===== config.mk =====
export PLATFORM = ihp-sg13g2
export DESIGN_NAME = timer_sched
export DESIGN_NICKNAME = d
export VERILOG_FILES = /design/src/rtl/timer_sched.sv
export SDC_FILE = /design/constraint.sdc
export NUM_CORES = 1
export LEC_CHECK = 0
export BUFFER_PORTS_ARGS = -buffer_cell sg13g2_buf_1
export CORE_UTILIZATION = 56
export DETAILED_ROUTE_END_ITERATION = 8
export PLACE_DENSITY = 0.95
export SLEW_MARGIN = 10
export SYNTH_ARGS = -nofsm -noshare
export SYNTH_HDL_FRONTEND = slang
export SYNTH_SLANG_ARGS = --single-unit

===== constraint.sdc =====
create_clock -name clk -period 2.14 [get_ports clk]
set_input_delay 0.428 -clock clk [delete_from_list [all_inputs] [get_ports clk]]
set_output_delay 0.428 -clock clk [all_outputs]
set_load 0.01 [all_outputs]

===== src/rtl/timer_sched.sv =====
// timer_sched: round-robin scheduler sharing one down-counting timeout timer among N_REQ requesters
module timer_sched #(
    parameter int N_REQ = 4,
    parameter int CNT_W = 8
) (
    input  logic                   clk,
    input  logic                   reset,
    input  logic [N_REQ-1:0]       req,
    input  logic [N_REQ*CNT_W-1:0] load_val,
    output logic [N_REQ-1:0]       grant,
    output logic [N_REQ-1:0]       done,
    output logic                   busy,
    output logic                   out,
    output logic [CNT_W-1:0]       count
);
    localparam int IW = (N_REQ > 1) ? $clog2(N_REQ) : 1;

    typedef enum logic [1:0] {IDLE, COUNT, DONE} state_e;

    state_e           state_q;
    logic [IW-1:0]    rr_last_q;
    logic [IW-1:0]    pick_d;
    logic [IW-1:0]    cand;
    logic             found;
    logic [N_REQ-1:0] grant_q;
    logic [N_REQ-1:0] done_q;
    logic [CNT_W-1:0] count_q;

    // pick the first requester after the previous owner, wrapping around
    always_comb begin
        pick_d = rr_last_q;
        found  = 1'b0;
        cand   = '0;
        for (int k = 1; k <= N_REQ; k++) begin
            cand = IW'((int'(rr_last_q) + k) % N_REQ);
            if (!found && req[cand]) begin
                pick_d = cand;
                found  = 1'b1;
            end
        end
    end

    // arbitration in IDLE, countdown in COUNT, one-cycle expiry in DONE
    always_ff @(posedge clk) begin
        if (reset) begin
            state_q   <= IDLE;
            grant_q   <= '0;
            done_q    <= '0;
            count_q   <= '0;
            rr_last_q <= IW'(N_REQ - 1);
        end else begin
            case (state_q)
                IDLE: begin
                    if (found) begin
                        state_q   <= COUNT;
                        grant_q   <= N_REQ'(1) << pick_d;
                        count_q   <= load_val[int'(pick_d)*CNT_W +: CNT_W];
                        rr_last_q <= pick_d;
                    end
                end
                COUNT: begin
                    if (!req[rr_last_q]) begin
                        state_q <= IDLE;
                        grant_q <= '0;
                        count_q <= '0;
                    end else if (count_q == '0) begin
                        state_q <= DONE;
                        done_q  <= grant_q;
                    end else begin
                        count_q <= count_q - 1'b1;
                    end
                end
                DONE: begin
                    state_q <= IDLE;
                    grant_q <= '0;
                    done_q  <= '0;
                end
                default: begin
                    state_q <= IDLE;
                    grant_q <= '0;
                    done_q  <= '0;
                    count_q <= '0;
                end
            endcase
        end
    end

    assign grant = grant_q;
    assign done  = done_q;
    assign count = count_q;
    assign busy  = state_q != IDLE;
    assign out   = |done_q;
endmodule


# --- Yosys cells after proc, flatten, opt, wreduce, memory -nomap -nowiden ---
# Cells that the tools add are included.
op_classes:
  add_sub_neg: 5
  n_lt_le_gt_ge: 5
  eq_ne: 8
  shifts: 2
  n_mux: 32
  n_bitwise: 2
  reduce_logical: 15
op_table:
  columns: ["operator", "count"]
  rows:
  - ["variable part select 32 x 6 -> 8 bit", 1]
  - ["2-to-1 mux 8 bit", 3]
  - ["one-hot mux 8 bit (3 select lines)", 1]
  - ["2-to-1 mux 4 bit", 4]
  - ["one-hot mux 4 bit (2 select lines)", 2]
  - ["less-than comparator 2 x 3 -> 1 bit, second input constant", 5]
  - ["2-to-1 mux 2 bit", 7]
  - ["binary-select mux 1 bit (select 2 bit)", 5]
  - ["2-to-1 mux 1 bit", 9]
  - ["zero test 8 bit", 1]
  - ["inequality test 2 bit, second input constant", 4]
  - ["subtractor 8 x 1 -> 8 bit, second input constant", 1]
  - ["inequality test 3 bit, second input constant", 2]
  - ["AND reduction 2 bit", 3]
  - ["AND reduction 3 bit", 2]
  - ["adder 2 x 1 -> 2 bit, second input constant", 2]
  - ["adder 2 bit, second input constant", 2]
  - ["one-hot mux 2 bit (2 select lines)", 1]
  - ["OR reduction 4 bit", 1]
  - ["left shift 1 x 2 -> 4 bit, first input constant", 1]
  - ["logical AND 1 bit", 3]
  - ["zero test 1 bit", 3]
  - ["equality test 2 x 1 -> 1 bit, second input constant", 1]
  - ["equality test 2 bit, second input constant", 1]
  - ["3 further kinds", 4]
word_totals:
  ff_bits: 20
  inputBits: 38
  elab_cells: 74

# --- Logic depth before layout (Yosys ltp) ---
# Gate-level depths: netlist of run 1.
depth:
  word_depth: 16
  mapped_depth: 7

# --- Least setup slack after synthesis of run 1 ---
# Ideal clock, no wire load.
synth_path:
  path_type: "input to register"
  start: "input port req[0]"
  end: "register count_q[4], in the netlist count[4]"
  setup_time_ns: 0.126
  arrival_time_ns: 1.129
  setup_slack_ns: 0.885
  cell_stages: 7
  path_cell_list: "nand2b_1 > a21oi_2 > nor3_1 > buf_4 > mux2_1 > a22oi_1 > a21oi_1"
synth_via:
  elab_chain_len: 15
  word_cells_on_any_way: 31
  cone_classes: "eq/ne (2); shift (1); mux (21); reduce/logical (7)"
synth_rtl:
  columns: ["item", "line", "source"]
  rows:
  - ["start, declared", "8", "input logic [N_REQ-1:0] req,"]
  - ["binary-select mux 1 bit (select 2 bit)", "36", "if (!found && req[cand]) begin"]
  - ["2-to-1 mux 1 bit (implied by the code)", "36", null]
  - ["2-to-1 mux 1 bit", "36", null]
  - ["zero test 1 bit", "36", null]
  - ["logical AND 1 bit", "36", null]
  - ["2-to-1 mux 1 bit", "36", null]
  - ["zero test 1 bit", "36", null]
  - ["logical AND 1 bit", "36", null]
  - ["2-to-1 mux 1 bit", "36", null]
  - ["zero test 1 bit", "36", null]
  - ["logical AND 1 bit", "36", null]
  - ["2-to-1 mux 2 bit", "36", null]
  - ["variable part select 32 x 6 -> 8 bit", "57", "count_q <= load_val[int'(pick_d)*CNT_W +: CNT_W];"]
  - ["2-to-1 mux 8 bit", "54", "if (found) begin"]
  - ["one-hot mux 8 bit (3 select lines)", "52", "case (state_q)"]
  - ["end signal, assigned", "57", null]
  - ["end signal, assigned", "70", "count_q <= count_q - 1'b1;"]
  - ["end, declared", "27", "logic [CNT_W-1:0] count_q;"]
# Several ways; a longest one is shown, not always the timed one. The select of a mux whose other input is x is not followed.
# A chain may end at the register's enable or synchronous reset.

# --- Final worst setup path of run 1 ---
layout_path:
  start: "input port req[0]"
  end: "register count_q[7], in the netlist count[7]"
# The elaborated chain is that of the path after synthesis.

==> impl_metrics.json, run 1 <==
{
  "cts_inserted_buffers": 5,
  "final_hold_viol_count": 0,
  "viasPerCell": 5.67,
  "postCtsSetupRepairBufs": 0,
  "design_area_sq_um": 3130,
  "layout_commonest_cell": "buf_1",
  "clock-sinks": 20,
  "nets": 280,
  "finalSetupTns_ns": 0,
  "crit_type": "input pin to flop",
  "core_sq_um": 4350,
  "dp.cells": 235,
  "synth.distinct_cells": 30,
  "n_tap_cell": 0,
  "dp_hpwl_mm": 4.86,
  "grt_pass1_wl_mm": 9.33,
  "gp_congestion": 0.539,
  "cts_tree": "done",
  "fmax_mhz": 651,
  "cp.arrival_ns": 1.62,
  "hp-class": "flop to flop",
  "required_ns": 2.22,
  "reg2reg_depth": 7,
  "antennaDiodeCount": 0,
  "grt_max_degree": 9,
  "placed_cell_area_sq_um": 3090,
  "crit_fanout": 7,
  "num_vias": 1360,
  "ir_worst_vdd_mv": 3.33,
  "finalMaxSlewViolations": 0,
  "dieHeight_microns": 103,
  "mostFrequentLayoutCells": "buf_1 (60), dfrbpq_1 (20), tiehi (20)",
  "cts_root_buf": "buf_2",
  "finalPower_uw": 1170,
  "drtAntennaViolNets": 0,
  "end_kind": "flop",
  "crit_family": "simple AND/OR/NAND/NOR gates",
  "regArea_sq_um": 980,
  "port_buffers": 55,
  "yosysSeqAreaShare_pct": 37.7,
  "dieArea_sq_um": 10600,
  "dieWidth_microns": 103,
  "drive_gt1_share_pct": 6.67,
  "ys.warnings.count": 1,
  "netlist_area_sq_um": 2600,
  "status": "complete, no violations",
  "drt_iter0_markers": 114,
  "drc": 0,
  "rsz0062_at_grt": "no",
  "regToRegSetupSlack_ns": 0.68,
  "crit_slowest_cell": "mux4_1",
  "powerDensity_nw_per_um2": 372,
  "drt_first_pass_iters": 5,
  "fin_crit_sh_pct": 71.8,
  "syn_area_per_cell_sq_um": 15.9,
  "grt.overflow.total": 0,
  "tightest_slew_ns": 0.244,
  "multi_input_area_sq_um": 1480,
  "fin_crit_ns": 1.54,
  "clock_path_buffers": 2,
  "min-delay-start": "grant[1]",
  "htreeDepth": 2,
  "antenna_found_initial": 0,
  "grt.total_usage_pct": 8.13,
  "synth_top_area_share_pct": 37.7,
  "area_growth_pct": 20.6,
  "drv_cap": 0,
  "nFillCells": 216,
  "synthTopCellsByArea": "dfrbpq_1 (38%), mux4_1 (10%), o21ai_1 (5.2%)",
  "setup_viol": 0,
  "drv_fanout": 0,
  "path_clk_slew_ns": 0.06,
  "post_drt_wl_per_cell_microns": 24.3,
  "path_cells": "buf_1 > nand2b_1 > a21oi_2 > nor3_1 > buf_1 > mux4_1 > nand2_1 > nand2_1",
  "r2r-end": "count[7]",
  "hold_end": "grant[1]",
  "max_stage_delay_ns": 0.28,
  "slew_headroom_pct": 90.3,
  "ios": 56,
  "cts.repair.resized": 0,
  "fin_util_pct": 72.0,
  "synth_seq_cells": 20,
  "rows": 17,
  "p_leak_uw": 0.0904,
  "r2r_start": "rr_last_q[0]",
  "wl_mm": 5.82,
  "hold_buffers": 0,
  "synth_top_cell_by_area": "dfrbpq_1",
  "final_cells": 240,
  "initial_core_util_pct": 59.7,
  "fin_skew_ns": 0.0103,
  "critPathBufInv": 2,
  "hold_path_depth": 2,
  "grt_pass1_vias": 1425,
  "startpoint_type": "input pin",
  "synth_cells": 163,
  "clock_latency_ns": 0.21
}
[registers in the layout (all words and copies together), names as in the netlist]
name / flops
count: 8
done: 4
grant: 4
rr_last_q: 2
state_q: 2
[worst max path at each step]
stage	from	to	slack [ns]	cells past startpoint
floorplan	req[0]	count[4]	0.89	7
detailed placement	req[0]	count[7]	0.41	8
global route	req[0]	count[7]	0.56	8
global placement	req[0]	count[6]	0.49	8
finish	req[0]	count[7]	0.60	8
CTS	req[0]	count[7]	0.62	8
[per-stage QoR]
step                hold slack [ns]  worst slack [ns]
finish                        0.307             0.604
global route                  0.347             0.555
detailed placement            0.292             0.409
global placement              0.287             0.494
floorplan                     0.298             0.885
CTS                           0.310             0.623
[power by group]
group | internal (uW) | switching (uW) | total (uW)
logic | 198 | 213 | 411
clock network | 46.6 | 84.0 | 131
registers | 578 | 45.4 | 624
total | 823 | 343 | 1170
[Yosys cell counts, drive strengths merged]
master	instances
dfrbpq	20
a21oi	17
nand2	16
o21ai	15
nor2	13
nor2b	11
inv	8
nand2b	8
buf	7
mux2	7
mux4	7
and2	5
nor3	5
and3	4
nor4	4
a21o	3
a22oi	3
or2	3
a221oi	2
or3	2
nand3	1
or4	1
tiehi	1
[logic make-up after synthesis]
family	Yosys count	share of synthesized area, %
and+or+nand+nor	73	26.1
buffers and inverters	15	4.89
muxes	14	15.2
DFF	20	37.7
AOI/OAI and AO/OA	40	15.9
other	1	0.280
[metal layers]
| layer | global-route usage (%) | up-vias | part of all wire, % | wire, microns |
|---|---|---|---|---|
| Metal1 | - | 733 | - | - |
| Metal2 | 22.5 | 582 | 54 | 3170 |
| Metal3 | 11.3 | 43 | 41 | 2400 |
| Metal4 | 0.322 | 2 | 4.1 | 238 |
| Metal5 | 0 | - | 0.21 | 12 |
[worst register-to-register path, stage delays in order (launching register included)]
cell	delay (ns)
dfrbpq_1	0.25
nand2b_1	0.12
a21oi_2	0.09
nor3_1	0.21
buf_1	0.27
mux4_1	0.28
nand2_1	0.06
nand2_1	0.07
[final cells by class]
cell class	count	share of cell area (%)
flip-flops and latches	20	31.3
multi-input cells	127	47.3
tie cells	20	4.64
clock buffers	5	1.45
repair buffers	60	13.9
inverters	8	1.39
No activity file was read; power rests on OpenSTA's default activity.
==> run 2: changes to the inputs <==
Settings changed: ABC_AREA from default to 1, CORE_ASPECT_RATIO from default to 0.6, CORE_UTILIZATION 56 to 49, PLACE_DENSITY 0.95 to 0.87.
Clock period 2.14 ns to 1.4 ns, I/O delays scaled along.
==> impl_metrics.json, run 2 <==
{
  "mostFrequentLayoutCells": "buf_1 (106), nand2_1 (38), nand3_1 (29)",
  "synth.distinct_cells": 29,
  "largest_register_ffs": 8,
  "crit_type": "flop to flop",
  "route.metal4.wl_microns": 565,
  "dieHeight_microns": 97.4,
  "ios": 56,
  "post_drt_wl_per_cell_microns": 21.6,
  "crit_fanout": 4,
  "antenna_found_initial": 0,
  "dp.cells": 376,
  "final_hold_viol_count": 0,
  "clock_latency_ns": 0.19,
  "regArea_sq_um": 982,
  "clock-sinks": 20,
  "place_ws_ns": -0.168,
  "grt_pass1_wl_mm": 12.9,
  "setup_viol": 14,
  "grt.busiest_layer": "Metal2",
  "layout_commonest_cell": "buf_1",
  "drc": 0,
  "end_kind": "flop",
  "required_ns": 1.45,
  "rsz0062_at_grt": "yes",
  "fin_crit_ns": 1.57,
  "fmax_mhz": 635,
  "grt.total_usage_pct": 8.43,
  "synth_top_cell_by_area": "dfrbpq_1",
  "yosysSeqAreaShare_pct": 30.8,
  "num_vias": 2165,
  "n_tap_cell": 0,
  "cp.arrival_ns": 1.63,
  "dp_hpwl_mm": 6.51,
  "fin_ws_ns": -0.174,
  "core_sq_um": 6270,
  "area_growth_pct": 38.4,
  "metal2_usage_pct": 21.4,
  "drive_gt1_share_pct": 24.0,
  "gp_congestion": 0.610,
  "startpoint_type": "flop",
  "path_clk_slew_ns": 0.04,
  "synth_top_area_share_pct": 30.8,
  "drv_cap": 0,
  "wl_metal2_mm": 4.26,
  "clock_path_buffers": 2,
  "dieWidth_microns": 139,
  "fin_crit_sh_pct": 112,
  "cts_inserted_buffers": 5,
  "cts_tree": "done",
  "nFillCells": 326,
  "cts_root_buf": "buf_4",
  "finalSetupTns_ns": -1.72,
  "ys.warnings.count": 1,
  "drv_fanout": 0,
  "hold_buffers": 0,
  "slew_headroom_pct": 92.8,
  "dieArea_sq_um": 13600,
  "wl_mm": 8.62,
  "antennaDiodeCount": 0,
  "drtAntennaViolNets": 0,
  "viasPerCell": 5.41,
  "port_buffers": 55,
  "synthTopCellsByArea": "dfrbpq_1 (31%), nand2_1 (12%), nand3_1 (8.3%)",
  "synth_seq_cells": 20,
  "netlist_area_sq_um": 3180,
  "status": "finished with violations",
  "synthFlopType": "dfrbpq_1",
  "htreeDepth": 2,
  "finalMaxSlewViolations": 0,
  "synth_cells": 262,
  "drt_iter0_markers": 129,
  "fin_skew_ns": 0.00373,
  "drt_first_pass_iters": 4,
  "routed-wl-metal3_mm": 3.80,
  "tightest_slew_ns": 0.179,
  "hp-class": "flop to flop",
  "grt_pass1_vias": 2152,
  "grt_use_metal3_pct": 13.4,
  "final_cells": 400,
  "violations": "negative setup slack",
  "yosys-top-cells-count": "nand2_1 (51), nor2_1 (32), nand3_1 (29)",
  "metal4_usage_pct": 0.0357,
  "grt.overflow.total": 0,
  "syn_area_per_cell_sq_um": 12.2,
  "multi_input_area_sq_um": 2020,
  "initial_core_util_pct": 50.8,
  "grt_max_degree": 9,
  "yosysMostFrequentCell": "nand2_1",
  "rows": 16,
  "nets": 440
}
==> run 2: worst max-delay path: stages, from the launching register on <==
cell and delay (ns):
dfrbpq_2 0.20, buf_1 0.08, xor2_1 0.18, nand2_2 0.11, nand2_2 0.05, a21oi_2 0.05, buf_1 0.09, nand4_1 0.06
nand2_2 0.09, buf_8 0.10, buf_16 0.07, nor2_2 0.11, nand4_1 0.17, o21ai_1 0.08
==> run 2: metal layers <==
layer   vias to the layer above  part of all wire (%)
Metal1                     1116                     -
Metal2                      969                    49
Metal3                       80                    44
Metal4                        0                   6.6
Metal5                        -                     0
==> run 2: final timing paths <==
| check | startpoint | end | slack, ns | cells past startpoint |
|---|---|---|---|---|
| max | rr_last_q[0] | grant[3] | -0.17 | 13 |
| min reg2reg | done[0] | done[0] | 0.32 | 2 |
| max reg2reg | rr_last_q[0] | grant[3] | -0.17 | 13 |
| min | done[0] | done[0] | 0.32 | 2 |
==> run 2: layout make-up <==
| class | instances | share of cell area (%) |
|---|---|---|
| Multi-Input combinational cell | 208 | 45.8 |
| Timing Repair Buffer | 124 | 23.5 |
| Sequential cell | 20 | 22.3 |
| Inverter | 23 | 3.50 |
| Tie cell | 20 | 3.29 |
| Clock buffer | 5 | 1.65 |
==> run 2: cells by family after synthesis <==
logic type / after synthesis / synth area share, %
xor gates and xnor gates: 4 / 1.82
DFF: 20 / 30.8
buffers and inverters: 33 / 9.57
and+or+nand+nor: 169 / 46.5
AOI/OAI and AO/OA: 35 / 11.1
other: 1 / 0.228
==> run 2: metrics by stage <==
stage	area, sq um	utilization (%)	hold WS, ns
CTS	4180	66.6	0.323
global placement	3980	63.4	0.309
finish	4410	70.3	0.318
detailed placement	3980	63.4	0.311
floorplan	3320	-	0.315
global route	4410	70.3	0.337
==> run 2: timing repair <==
| action | CTS | global route |
|---|---|---|
| pin swaps | 23 | 14 |
| setup buffers | 12 | 12 |
| setup endpoints to repair | 16 | 18 |
| resized for setup | 10 | 33 |
Power of run 2 is not shown: default switching activity piles up to over one toggle a cycle in this logic, so the estimate is an artifact.
==> run 3: changes to the inputs <==
Settings changed: GPL_TIMING_DRIVEN from default to 0, SLEW_MARGIN 10 to 20.
==> impl_metrics.json, run 3 (same netlist as run 2, synthesis figures left out) <==
{
  "drive_gt1_share_pct": 30.6,
  "finalMaxSlewViolations": 0,
  "cts_tree": "done",
  "drv_cap": 0,
  "startpoint_type": "flop",
  "largest_register_ffs": 8,
  "antennaDiodeCount": 0,
  "rsz0062_at_grt": "yes",
  "setup_viol": 20,
  "mostFrequentLayoutCells": "buf_1 (98), nand2_1 (41), nand3_1 (29)",
  "hp-class": "flop to flop",
  "fin_crit_ns": 1.71,
  "slew_headroom_pct": 90.6,
  "htreeDepth": 2,
  "grt.overflow.total": 0,
  "num_vias": 2333,
  "antenna_found_initial": 0,
  "violations": "negative setup slack",
  "dp_hpwl_mm": 6.33,
  "path_clk_slew_ns": 0.04,
  "crit_top_cell": "nor2_2",
  "ios": 56,
  "drc": 0,
  "required_ns": 1.48,
  "tightest_slew_ns": 0.236,
  "drt_first_pass_iters": 5,
  "viasPerCell": 5.80,
  "grt.total_usage_pct": 9.27,
  "status": "finished with violations",
  "cp.arrival_ns": 1.79,
  "layout_commonest_cell": "buf_1",
  "dieWidth_microns": 139,
  "clock-sinks": 20,
  "fin_skew_ns": 0.00680,
  "final_hold_viol_count": 0,
  "drv_fanout": 0,
  "grt_pass1_vias": 2238,
  "grt_max_degree": 9,
  "drt_iter0_markers": 199,
  "core_sq_um": 6270,
  "dieHeight_microns": 97.4,
  "crit_type": "flop to flop",
  "crit_slowest_cell": "dfrbpq_2",
  "finalSetupTns_ns": -3.92,
  "area_growth_pct": 46.6,
  "wl_mm": 10.0,
  "cts_root_buf": "buf_4",
  "max_stage_delay_ns": 0.20,
  "cts_inserted_buffers": 5,
  "end_kind": "flop",
  "grt_pass1_wl_mm": 14.1,
  "initial_core_util_pct": 50.8,
  "fmax_mhz": 585,
  "n_tap_cell": 0,
  "fin_crit_sh_pct": 122,
  "rows": 16,
  "crit_fanout": 8,
  "regToRegSetupSlack_ns": -0.31,
  "post_drt_wl_per_cell_microns": 25.0,
  "path_cells": "nor2_2 > inv_2 > nor2_2 > nand3b_1 > nor2_2 > nand2b_2 > nor2_2 > nand2_2 > o21ai_1 > buf_2 > buf_8 > nand2_2 > buf_8 > nor2_1 > nor2_1 > nor2b_1",
  "clock_path_buffers": 2,
  "fin_ws_ns": -0.310,
  "drtAntennaViolNets": 0,
  "dieArea_sq_um": 13600,
  "port_buffers": 55,
  "hold_buffers": 0,
  "nets": 442,
  "gp_congestion": 0.591,
  "clock_latency_ns": 0.19
}
run 3: final cells by class:
type / instances / area [sq um]
repair buffers: 118 / 1120
plain buffers: 8 / 105
flip-flops and latches: 20 / 987
multi-input cells: 208 / 2080
tie cells: 20 / 145
clock buffers: 5 / 72.6
inverters: 23 / 156
fillers: 285 / 1600
run 3: final timing paths:
path                                from        to  cells after the start
worst min register to register  grant[0]  grant[0]                      2
worst max-delay path            count[1]  count[4]                     16
worst min-delay path            grant[0]  grant[0]                      2
worst max register to register  count[1]  count[4]                     16
run 3: metal layers:
layer / track usage, % / wire, microns
Metal5: 0 / 66
Metal3: 14.6 / 4250
Metal4: 0.678 / 950
Metal2: 23.0 / 4770
run 3: critical path, delay by kind of cell (launching register included):
kind | cells | cell delay (ns)
compound gates | 1 | 0.13
flops | 1 | 0.20
buf+inv | 4 | 0.33
simple gates | 11 | 0.93
run 3: what timing repair did:
action,in CTS,in global routing
endpoints found under the setup margin,20,20
setup buffers,38,21
pin swaps,22,21
gates resized for setup,51,41
run 3: stage by stage:
| stage | area [sq um] | std cells | hold WS (ns) | util [%] | setup WS, ns |
|---|---|---|---|---|---|
| finish | 4670 | 402 | 0.322 | 74.5 | -0.310 |
| global route | 4670 | 402 | 0.362 | 74.5 | -0.438 |
| CTS | 4360 | 386 | 0.326 | 69.5 | -0.176 |
| detailed placement | 3790 | 346 | 0.315 | 60.5 | -0.723 |
| global placement | 3720 | 336 | 0.305 | 59.3 | -0.301 |
| floorplan | 3320 | 281 | 0.315 | - | 0.0243 |
Power of run 3 is left out for the same reason.
